<file path="src/rtl/unidade_de_busca_if.sv">
// Fetch-stage bundle between the sequencing unit (master) and the instruction memory / datapath (slave).
// With PASSO_A_PASSO_EN defined the bundle also carries the single-step mode select.
interface unidade_de_busca_if;
    logic [31:0] instrucao;
    logic        condicao;
    logic [31:0] dadoRegistrador;
    logic        entradaConfirmada;
`ifdef PASSO_A_PASSO_EN
    logic        modoPasso;
`endif
    logic [31:0] endereco;
    logic        habilitaExecucao;
    logic        parado;
    logic        aguardandoEntrada;
    logic [31:0] contadorInstrucoes;

`ifdef PASSO_A_PASSO_EN
    modport master (
        input  instrucao, condicao, dadoRegistrador, entradaConfirmada, modoPasso,
        output endereco, habilitaExecucao, parado, aguardandoEntrada, contadorInstrucoes
    );
    modport slave (
        output instrucao, condicao, dadoRegistrador, entradaConfirmada, modoPasso,
        input  endereco, habilitaExecucao, parado, aguardandoEntrada, contadorInstrucoes
    );
`else
    modport master (
        input  instrucao, condicao, dadoRegistrador, entradaConfirmada,
        output endereco, habilitaExecucao, parado, aguardandoEntrada, contadorInstrucoes
    );
    modport slave (
        output instrucao, condicao, dadoRegistrador, entradaConfirmada,
        input  endereco, habilitaExecucao, parado, aguardandoEntrada, contadorInstrucoes
    );
`endif
endinterface

</file>
<file path="src/rtl/unidade_de_busca.sv">
// Fetch/sequencing stage: program counter, control-flow decode and commit gating.
// Optional single-step mode is compiled in with the PASSO_A_PASSO_EN macro.
module unidade_de_busca #(
    parameter logic [31:0] END_INICIAL    = 32'd1,
    parameter logic [4:0]  OP_DESVIO_COND = 5'd12,
    parameter logic [4:0]  OP_SALTO       = 5'd16,
    parameter logic [4:0]  OP_PARADA      = 5'd18,
    parameter logic [4:0]  OP_ENTRADA     = 5'd19,
    parameter logic [4:0]  OP_SALTO_REG   = 5'd27
) (
    input  logic               clock,
    input  logic               reset,
    unidade_de_busca_if.master bus
);

    typedef enum logic [1:0] {
        INICIO         = 2'd0,
        EXECUTA        = 2'd1,
        ESPERA_ENTRADA = 2'd2,
        PARADO         = 2'd3
    } estado_t;

    estado_t     r_estado;
    estado_t     w_prox_estado;
    logic [31:0] r_pc;
    logic [31:0] w_pc_prox;
    logic [31:0] r_contador;
    logic        r_sinc1;
    logic        r_sinc2;
    logic        r_sinc_ant;
    logic        w_conf_p;
    logic        w_avanca;
    logic [4:0]  w_op;
    logic [31:0] w_pc_mais1;
    logic        w_hab;
    logic        w_parado;
    logic        w_aguard;

    assign w_op       = bus.instrucao[31:27];
    assign w_pc_mais1 = r_pc + 32'd1;
    assign w_conf_p   = r_sinc2 & ~r_sinc_ant;

    // In step mode EXECUTA may only advance on a confirm pulse.
`ifdef PASSO_A_PASSO_EN
    assign w_avanca = ~bus.modoPasso | w_conf_p;
`else
    assign w_avanca = 1'b1;
`endif

    always_ff @(posedge clock or negedge reset) begin
        if (!reset) begin
            r_sinc1    <= 1'b0;
            r_sinc2    <= 1'b0;
            r_sinc_ant <= 1'b0;
        end else begin
            r_sinc1    <= bus.entradaConfirmada;
            r_sinc2    <= r_sinc1;
            r_sinc_ant <= r_sinc2;
        end
    end

    always_ff @(posedge clock or negedge reset) begin
        if (!reset) begin
            r_estado   <= INICIO;
            r_pc       <= END_INICIAL;
            r_contador <= 32'd0;
        end else begin
            r_estado <= w_prox_estado;
            r_pc     <= w_pc_prox;
            if (w_hab) begin
                r_contador <= r_contador + 32'd1;
            end
        end
    end

    always_comb begin
        w_prox_estado = r_estado;
        w_pc_prox     = r_pc;
        case (r_estado)
            INICIO: begin
                w_prox_estado = EXECUTA;
            end
            EXECUTA: begin
                if (w_avanca) begin
                    case (w_op)
                        OP_SALTO:       w_pc_prox = {5'b0, bus.instrucao[26:0]};
                        OP_DESVIO_COND: w_pc_prox = bus.condicao ? {15'b0, bus.instrucao[16:0]} : w_pc_mais1;
                        OP_SALTO_REG:   w_pc_prox = bus.dadoRegistrador;
                        OP_PARADA:      w_prox_estado = PARADO;
                        OP_ENTRADA:     w_prox_estado = ESPERA_ENTRADA;
                        default:        w_pc_prox = w_pc_mais1;
                    endcase
                end
            end
            ESPERA_ENTRADA: begin
                if (w_conf_p) begin
                    w_pc_prox     = w_pc_mais1;
                    w_prox_estado = EXECUTA;
                end
            end
            PARADO: begin
                w_prox_estado = PARADO;
            end
            default: begin
                w_prox_estado = INICIO;
            end
        endcase
    end

    always_comb begin
        w_hab    = 1'b0;
        w_parado = 1'b0;
        w_aguard = 1'b0;
        case (r_estado)
            EXECUTA: begin
                case (w_op)
                    OP_PARADA, OP_ENTRADA: w_hab = 1'b0;
                    default:               w_hab = w_avanca;
                endcase
            end
            ESPERA_ENTRADA: begin
                w_aguard = 1'b1;
                w_hab    = w_conf_p;
            end
            PARADO: begin
                w_parado = 1'b1;
            end
            default: begin
                w_hab = 1'b0;
            end
        endcase
    end

    assign bus.endereco           = r_pc;
    assign bus.habilitaExecucao   = w_hab;
    assign bus.parado             = w_parado;
    assign bus.aguardandoEntrada  = w_aguard;
    assign bus.contadorInstrucoes = r_contador;

endmodule
</file>
<file path="src/flat_wrapper.sv">
// flat-port wrapper written by rule: the top's interface ports become plain ports
module unidade_de_busca_flat 
#(
    parameter logic [31:0] END_INICIAL    = 32'd1,
    parameter logic [4:0]  OP_DESVIO_COND = 5'd12,
    parameter logic [4:0]  OP_SALTO       = 5'd16,
    parameter logic [4:0]  OP_PARADA      = 5'd18,
    parameter logic [4:0]  OP_ENTRADA     = 5'd19,
    parameter logic [4:0]  OP_SALTO_REG   = 5'd27
)
  (clock, reset, bus_instrucao, bus_condicao, bus_dadoRegistrador, bus_entradaConfirmada, bus_endereco, bus_habilitaExecucao, bus_parado, bus_aguardandoEntrada, bus_contadorInstrucoes);
  unidade_de_busca_if bus_i ();
  input  logic clock;
  input  logic reset;
  input wire logic [$bits(bus_i.instrucao)-1:0] bus_instrucao;
  input wire logic [$bits(bus_i.condicao)-1:0] bus_condicao;
  input wire logic [$bits(bus_i.dadoRegistrador)-1:0] bus_dadoRegistrador;
  input wire logic [$bits(bus_i.entradaConfirmada)-1:0] bus_entradaConfirmada;
  output wire logic [$bits(bus_i.endereco)-1:0] bus_endereco;
  output wire logic [$bits(bus_i.habilitaExecucao)-1:0] bus_habilitaExecucao;
  output wire logic [$bits(bus_i.parado)-1:0] bus_parado;
  output wire logic [$bits(bus_i.aguardandoEntrada)-1:0] bus_aguardandoEntrada;
  output wire logic [$bits(bus_i.contadorInstrucoes)-1:0] bus_contadorInstrucoes;
  assign bus_i.instrucao = bus_instrucao;
  assign bus_i.condicao = bus_condicao;
  assign bus_i.dadoRegistrador = bus_dadoRegistrador;
  assign bus_i.entradaConfirmada = bus_entradaConfirmada;
  assign bus_endereco = bus_i.endereco;
  assign bus_habilitaExecucao = bus_i.habilitaExecucao;
  assign bus_parado = bus_i.parado;
  assign bus_aguardandoEntrada = bus_i.aguardandoEntrada;
  assign bus_contadorInstrucoes = bus_i.contadorInstrucoes;
  unidade_de_busca #(.END_INICIAL(END_INICIAL), .OP_DESVIO_COND(OP_DESVIO_COND), .OP_SALTO(OP_SALTO), .OP_PARADA(OP_PARADA), .OP_ENTRADA(OP_ENTRADA), .OP_SALTO_REG(OP_SALTO_REG)) u_core (.clock(clock), .reset(reset), .bus(bus_i));
endmodule
</file>
<file path="config.mk">
export PLATFORM = ihp-sg13g2
export DESIGN_NAME = unidade_de_busca_flat
export DESIGN_NICKNAME = d
export VERILOG_FILES = /design/src/rtl/unidade_de_busca_if.sv /design/src/rtl/unidade_de_busca.sv /design/src/flat_wrapper.sv
export SDC_FILE = /design/constraint.sdc
export NUM_CORES = 1
export LEC_CHECK = 0
export BUFFER_PORTS_ARGS = -buffer_cell sg13g2_buf_1
export CAP_MARGIN = 10
export CORE_ASPECT_RATIO = 0.8
export CORE_UTILIZATION = 40
export CTS_CLUSTER_SIZE = 6
export DETAILED_ROUTE_END_ITERATION = 7
export GPL_ROUTABILITY_DRIVEN = 0
export GPL_TIMING_DRIVEN = 0
export PLACE_DENSITY_LB_ADDON = 0.08
export SETUP_SLACK_MARGIN = 0.1
export SLEW_MARGIN = 25
export SYNTH_ARGS = -nofsm -noshare
export SYNTH_HDL_FRONTEND = slang
export SYNTH_SLANG_ARGS = --single-unit
</file>
<file path="constraint.sdc">
create_clock -name clock -period 3.84 [get_ports clock]
set_input_delay 0.192 -clock clock [delete_from_list [all_inputs] [get_ports clock]]
set_output_delay 0.192 -clock clock [all_outputs]
set_load 0.03 [all_outputs]
</file>
## Yosys cells after proc, flatten, opt, wreduce, memory -nomap -nowiden

Index checks and enable logic that the tools add are counted.

- Bits of input ports: 68
- Flip-flop bits (word level): 69
- Logic and storage cells: 37
- Output and inout bits: 67

- Eq/ne operators: 11
- Muxes and demuxes: 11
- Add/subtract/negate cells: 2
- Bitwise gates (word level): 2
- Reductions and logical operators: 5

Operators with widths:

| cell | number |
|---|---|
| $pmux 32 s4 | 1 |
| $add 32x1->32 const B | 2 |
| $mux 32 | 2 |
| $pmux 32 s2 | 1 |
| $eq 5x5->1 const B | 4 |
| $pmux 2 s4 | 1 |
| $eq 5x4->1 const B | 1 |
| $eq 2x2->1 const B | 2 |
| $pmux 2 s2 | 1 |
| $mux 1 | 3 |
| $ne 3x1->1 const B | 1 |
| $reduce_and 3->1 | 1 |
| $eq 2x1->1 const B | 1 |
| $logic_not 2->1 | 1 |
| $mux 2 | 1 |
| $ne 2x1->1 const B | 1 |
| $ne 2x2->1 const B | 1 |
| $pmux 1 s2 | 1 |
| $reduce_and 2->1 | 1 |
| $reduce_bool 2->1 | 1 |
| $reduce_or 2->1 | 1 |
| $and 1x1->1 | 1 |
| $not 1->1 | 1 |

## Depth between registers and ports, before layout

Gate-level depths: netlist of the first run.

- Depth in word-level cells: 4
- Mapped depth: 8
- Depth with buffers taken out: 7

## Worst setup path after synthesis of the first run

Ideal clock, no wire load.

- Path type: flip-flop to flip-flop
- Start: reg u_core.r_pc[11] (netlist: u_core.bus.endereco[11])
- End: reg u_core.r_pc[24] (netlist: u_core.bus.endereco[24])
- Data required time: 3.722 ns
- Library setup time: 0.118 ns
- Buffers on the path: 2
- Cell stages (with the launch flop): 9
- Arrival: 1.350 ns
- Slack: 2.372 ns
- Path through: dfrbpq_1 -> nand4_1 -> or4_1 -> buf_4 -> buf_2 -> nor4_1 -> o21ai_1 -> a21oi_1 -> a21o_1

- Cells in the longest elaborated chain, start to end: 4

RTL lines:

| what | RTL line | source |
|---|---|---|
| start, declared | unidade_de_busca.sv:25 | `logic [31:0] r_pc;` |
| start signal, assigned | unidade_de_busca.sv:69 | `r_pc <= w_pc_prox;` |
| $add 32x1->32 * | unidade_de_busca.sv:40 | `assign w_pc_mais1 = r_pc + 32'd1;` |
| $mux 32 | unidade_de_busca.sv:87 | `OP_DESVIO_COND: w_pc_prox = bus.condicao ? {15'b0, bus.instrucao[16:0]} : w_pc_mais1;` |
| $pmux 32 s4 | unidade_de_busca.sv:85 | `case (w_op)` |
| $pmux 32 s2 * | unidade_de_busca.sv:79 | `case (r_estado)` |

Every way passes the cells marked *; elsewhere a longest branch is shown, timed or not. The select of a mux whose other input is x is not followed.
A chain may end at the register's enable or synchronous reset.

## Worst setup path after layout of the first run

- Start: reg u_core.r_pc[11] (netlist: u_core.bus.endereco[11])
- End: reg u_core.r_pc[22] (netlist: u_core.bus.endereco[22])

The elaborated chain is that of the path after synthesis.

==> impl_metrics.json, run 1 <==
{
  "synthXorXnorAreaFrac_pct": 6.20,
  "status": "complete, but fails checks",
  "drt_pass1_iterations": 4,
  "final_cell_area_um2": 9570,
  "setup_viol": 0,
  "holdCritPathClass": "in -> reg",
  "cts_buffers": 17,
  "pwr-share-seq_pct": 49.8,
  "cts_tree": "built",
  "path_max_fanout": 8,
  "peakVddDrop_uv": 2520,
  "critical_path_class": "reg -> reg",
  "ys_seq_area_share_pct": 45.1,
  "io_pins": 135,
  "wl_metal4_um": 484,
  "p_leak_nw": 598,
  "diodes": 0,
  "clkPwrFrac_pct": 46.5,
  "rr_startpoint": "u_core.bus.endereco[11]$_DFFE_PN0P_",
  "final_common_cell": "buf_1",
  "routed-wl-metal3_mm": 11.0,
  "vias": 4247,
  "crit_path_top_delay_cell": "nand4_1",
  "synth_comb_area_leader": "simple AND/OR/NAND/NOR gates",
  "nFillCells": 1114,
  "violations": "fanout limit",
  "worstHoldPathCells": 3,
  "synth.avg_cell_area_um2": 15.5,
  "p_total_mw": 1.93,
  "ys_types": 32,
  "r2r-end": "u_core.bus.endereco[22]$_DFFE_PN0P_",
  "wl_per_cell_um": 30.5,
  "fin_util_pct": 51.8,
  "worstMarginPinSlew_ns": 0.453,
  "crit_arrival_ns": 1.97,
  "antenna_found_initial": 0,
  "first_global_vias": 4539,
  "dpl.cell_count": 657,
  "area_growth_pct": 27.7,
  "reg2regPathDepth": 9,
  "finalCriticalPeriod_ns": 1.79,
  "drtAntennaViolNets": 0,
  "synth_seq_cells": 69,
  "drive_above_1_share_pct": 4.52,
  "synthMuxAreaShare_pct": 0.242,
  "clock.fmax_mhz": 559,
  "syn-num-nets": 553,
  "fin_crit_sh_pct": 46.6,
  "clk_pin_slew_worst_paths_ns": 0.03,
  "grt_usage_pct": 9.71,
  "most-common-layout-cells": "buf_1 (200), dfrbpq_1 (69), o21ai_1 (56)",
  "holdPathEnd": "u_core.bus.endereco[31]$_DFFE_PN0P_",
  "die_w_um": 188,
  "synth_warnings": 1,
  "die-area_um2": 29600,
  "finalNetCount": 745,
  "maxCapViolations": 0,
  "p_int_mw": 1.61,
  "cts_resized": 0,
  "synth_compound_area_share_pct": 19.0,
  "clock_path_buffers": 2,
  "drt_drc_violations_left": 0,
  "crit_required_ns": 4.02,
  "insertion_delay_ns": 0.30,
  "slew_headroom_pct": 81.9,
  "critPathBufInv": 3,
  "clockRootBuffer": "buf_8",
  "clock-sinks": 69,
  "place_hpwl_mm": 16.9,
  "drt_iter0_drc": 226,
  "rsz0062_at_grt": "no",
  "syn-cell-area_um2": 7490,
  "synthCells": 485,
  "wl_metal2_mm": 9.43,
  "powerDensity_nw_per_um2": 201,
  "drv_fanout": 1,
  "dpl_cell_area_um2": 8740,
  "start_kind": "flop",
  "final_cells": 686,
  "critPathCaptureType": "flop",
  "rows": 32,
  "switching_share_pct": 16.4,
  "combPwrFrac_pct": 3.7,
  "switchingPower_mw": 0.316,
  "drv_slew": 0,
  "initial_core_util_pct": 40.6,
  "die-height_um": 157,
  "fin_ws_ns": 2.05,
  "core_um2": 18500,
  "portBuffers": 134,
  "critPathTopFamily": "simple AND/OR/NAND/NOR gates",
  "grt_max_degree": 17,
  "h-tree-depth": 4,
  "synth_simple_gate_area_share_pct": 24.2,
  "cts_setup_buffers": 0,
  "hold-worst-slack_ns": 0.0973,
  "rrSetupSlack_ns": 2.05,
  "finClkSkew_ns": 0.00886,
  "hp-start": "bus_dadoRegistrador[31]",
  "taps": 0,
  "dp_slack_ns": 1.90,
  "grt_pass1_wl_mm": 31.8,
  "setup_tns_ns": 0,
  "grt_overflow": 0,
  "crit_chain": "nand4_1 > or4_1 > buf_4 > buf_2 > buf_1 > nor4_1 > o21ai_1 > a21oi_1 > a21o_1",
  "hold_buffers": 1,
  "hold_viol_final": 0,
  "critPathMaxStageDelay_ns": 0.35,
  "wirelength_mm": 20.9,
  "viasPerCell": 6.19
}
[sequential cells by signal, indices dropped and copies added (netlist names)]
signal and cells:
u_core.r_sinc2 1, u_core.r_sinc_ant 1, u_core.r_estado 2, u_core.r_sinc1 1, u_core.bus.endereco 32, u_core.bus.contadorInstrucoes 32
[cell type report]
type                       count  area [um2]  share of cell area, %
buffer                        36         287                   3.00
clock buffer                  17         749                   7.83
timing repair buffer         173        1260                   13.2
inverter                      19         103                   1.08
multi-input combinational    361        3720                   38.9
clock inverter                11        59.9                  0.626
sequential                    69        3380                   35.3
[synthesized netlist by cell type]
master,n,area [um2]
and4_1,3,43.5
nand3b_1,5,63.5
or4_1,5,72.6
nand4_1,28,305
xor2_1,6,87.1
dfrbpq_1,69,3380
buf_1,28,203
a22oi_1,27,293
buf_4,2,29.0
nor3_2,1,16.3
nor4_1,11,120
buf_2,6,54.4
nand3_1,23,209
a21o_1,26,330
a21oi_1,29,263
and3_1,4,50.8
nor3_1,15,136
nand2b_1,7,63.5
and2_1,9,81.6
o21ai_1,56,508
a221oi_1,2,29.0
mux2_1,1,18.1
nor2_1,24,174
nand2_1,30,218
nor4_2,3,65.3
xnor2_1,26,377
nor2_2,1,10.9
nor2b_2,1,12.7
nor2b_1,4,36.3
or2_1,11,99.8
inv_1,19,103
or3_1,3,38.1
[metal layers]
metal	vias to the layer above	part of all wire (%)	global-route usage (%)
Metal1	2203	-	-
Metal2	1950	45	21.3
Metal3	90	53	17.9
Metal4	4	2.3	0
Metal5	-	0.057	0
[worst max path at each step]
stage / from / endpoint / slack, ns / depth (start not counted)
after floorplan: u_core.bus.endereco[11]$_DFFE_PN0P_ / u_core.bus.endereco[24]$_DFFE_PN0P_ / 2.37 / 8
after global placement: reset / u_core.bus.endereco[4]$_DFFE_PN0P_ / 1.62 / 1
after detailed placement: bus_instrucao[29] / u_core.bus.endereco[19]$_DFFE_PN0P_ / 1.90 / 11
after CTS: u_core.r_estado[1]$_DFFE_PN0P_ / bus_habilitaExecucao / 2.02 / 7
after global routing: u_core.bus.contadorInstrucoes[2]$_DFFE_PN0P_ / u_core.bus.contadorInstrucoes[27]$_DFFE_PN0P_ / 1.91 / 8
final: u_core.bus.endereco[11]$_DFFE_PN0P_ / u_core.bus.endereco[22]$_DFFE_PN0P_ / 2.05 / 9
[tightest hold or removal path: stages]
cell and delay (ns):
buf_1 0.05, nand3_1 0.03, nand3_1 0.07
[power groups by stage]
stage / registers [mW] / logic [mW] / clock network (mW)
after global routing: 0.959 / 0.0786 / 0.939
final: 0.959 / 0.0717 / 0.896
after detailed placement: 0.966 / 0.0708 / 0
after CTS: 0.958 / 0.0718 / 0.908
after global placement: 0.969 / 0.0647 / 0
after floorplan: 0.972 / 0.0210 / 0
[cell families (layout without fill, tap and decap cells)]
group,Yosys count,after routing
AO/OA/AOI/OAI,140,140
XOR/XNOR,32,32
buffers and inverters,55,256
multiplexers,1,1
flip-flops,69,69
AND/OR/NAND/NOR,188,188
No activity file was read; power rests on OpenSTA's default activity.
==> inputs of run 2 (changes only) <==
==> constraint.sdc (replaced) <==
create_clock -name clock -period 1.5 [get_ports clock]
set_input_delay 0.075 -clock clock [delete_from_list [all_inputs] [get_ports clock]]
set_output_delay 0.075 -clock clock [all_outputs]
set_load 0.03 [all_outputs]
==> impl_metrics.json, run 2 (synthesized netlist as in run 1, its figures left out) <==
{
  "status": "complete, but fails checks",
  "violations": "fanout limit",
  "final_common_cell": "buf_1",
  "fin_util_pct": 60.2,
  "dp_slack_ns": -0.359,
  "viasPerCell": 6.06,
  "die-area_um2": 29600,
  "finClkSkew_ns": 0.00456,
  "fin_crit_sh_pct": 97.5,
  "clock-sinks": 69,
  "first_global_vias": 4634,
  "powerDensity_nw_per_um2": 452,
  "drv_slew": 0,
  "start_kind": "flop",
  "finalNetCount": 820,
  "drt_pass1_iterations": 6,
  "core_um2": 18500,
  "maxCapViolations": 0,
  "hold_viol_final": 0,
  "critPathMaxStageDelay_ns": 0.22,
  "p_leak_nw": 536,
  "p_total_mw": 5.03,
  "crit_chain": "nand4_1 > buf_2 > or4_1 > buf_8 > nor3_2 > buf_1 > nand3b_1 > o21ai_1 > a21o_1",
  "vias": 4632,
  "critPathTopFamily": "simple AND/OR/NAND/NOR gates",
  "portBuffers": 134,
  "clockRootBuffer": "buf_8",
  "nFillCells": 1011,
  "wl_metal2_mm": 11.1,
  "antenna_found_initial": 0,
  "wl_metal4_um": 442,
  "crit_arrival_ns": 1.65,
  "critPathBufInv": 3,
  "io_pins": 135,
  "crit_required_ns": 1.68,
  "diodes": 0,
  "crit_path_top_delay_cell": "dfrbpq_2",
  "cts_buffers": 17,
  "grt_usage_pct": 10.2,
  "place_hpwl_mm": 17.0,
  "drv_fanout": 1,
  "finalCriticalPeriod_ns": 1.46,
  "area_growth_pct": 48.3,
  "setup_viol": 0,
  "die_w_um": 188,
  "critical_path_class": "reg -> reg",
  "clock_path_buffers": 2,
  "worstMarginPinSlew_ns": 0.328,
  "cts_tree": "built",
  "drt_drc_violations_left": 0,
  "hold-worst-slack_ns": 0.0235,
  "drive_above_1_share_pct": 17.4,
  "fin_ws_ns": 0.0379,
  "h-tree-depth": 4,
  "grt_max_degree": 17,
  "drt_iter0_drc": 277,
  "grt_overflow": 0,
  "most-common-layout-cells": "buf_1 (220), o21ai_1 (56), dfrbpq_1 (49)",
  "rsz0062_at_grt": "yes",
  "die-height_um": 157,
  "wl_per_cell_um": 30.0,
  "insertion_delay_ns": 0.30,
  "setup_tns_ns": 0,
  "routed-wl-metal3_mm": 11.4,
  "holdCritPathClass": "in -> reg",
  "path_max_fanout": 6,
  "grt_pass1_wl_mm": 33.3,
  "rows": 32,
  "taps": 0,
  "clk_pin_slew_worst_paths_ns": 0.03,
  "wirelength_mm": 22.9,
  "drtAntennaViolNets": 0,
  "slew_headroom_pct": 86.9,
  "peakVddDrop_uv": 18900,
  "clock.fmax_mhz": 684,
  "initial_core_util_pct": 40.6,
  "critPathCaptureType": "flop"
}
## run 2: final timing paths
check	start	end	slack [ns]	depth (start not counted)
min in group asynchronous	reset	u_core.bus.contadorInstrucoes[31]$_DFFE_PN0P_	0.33	3
worst max register to register	u_core.bus.endereco[9]$_DFFE_PN0P_	u_core.bus.endereco[26]$_DFFE_PN0P_	0.04	9
max in group asynchronous	reset	u_core.bus.contadorInstrucoes[23]$_DFFE_PN0P_	0.72	5
worst min-delay path	bus_dadoRegistrador[0]	u_core.bus.endereco[0]$_DFFE_PN1P_	0.02	4
worst max-delay path	u_core.bus.endereco[9]$_DFFE_PN0P_	u_core.bus.endereco[26]$_DFFE_PN0P_	0.04	9
worst min register to register	u_core.r_sinc1$_DFF_PN0_	u_core.r_sinc2$_DFF_PN0_	0.19	0
## run 2: stage by stage
step	cells	instance area, um2
after global placement	619	8490
after detailed placement	658	8770
after CTS	727	10300
after floorplan	485	7520
after global routing	764	11100
final	764	11100
## run 2: per-layer routing
layer   track usage (%)  part of all wire [%]  vias up
Metal1                -                     -     2368
Metal2             23.2                    48     2176
Metal3             18.1                    50       88
Metal4                0                   1.9        0
Metal5                0                     0        -
## run 2: repair_timing
item | 4_1_cts | 5_1_grt
endpoints found under the setup margin | 55 | 51
gates resized for setup | 74 | 83
hold buffers | 3 | 1
setup buffers | 35 | 36
pin swaps | 19 | 51
hold endpoints to repair | 3 | 1
## run 2: power breakdown
group,switching (mW),internal [mW]
logic,0.128,0.0863
registers,0.0155,2.44
clock network,0.713,1.64
total,0.857,4.17
## run 2: worst register-to-register path, stage by stage, from the launching register on
cell and delay, ns:
dfrbpq_2 0.22, nand4_1 0.13, buf_2 0.13, or4_1 0.19, buf_8 0.10, nor3_2 0.14
buf_1 0.11, nand3b_1 0.10, o21ai_1 0.12, a21o_1 0.12
## run 2: cell type report
type | count | area (um2) | share of cell area (%)
multi-input combinational | 361 | 3890 | 35.0
sequential | 69 | 3420 | 30.8
timing repair buffer | 248 | 2320 | 20.9
clock buffer | 20 | 771 | 6.94
buffer | 36 | 537 | 4.83
inverter | 19 | 116 | 1.05
clock inverter | 11 | 59.9 | 0.539
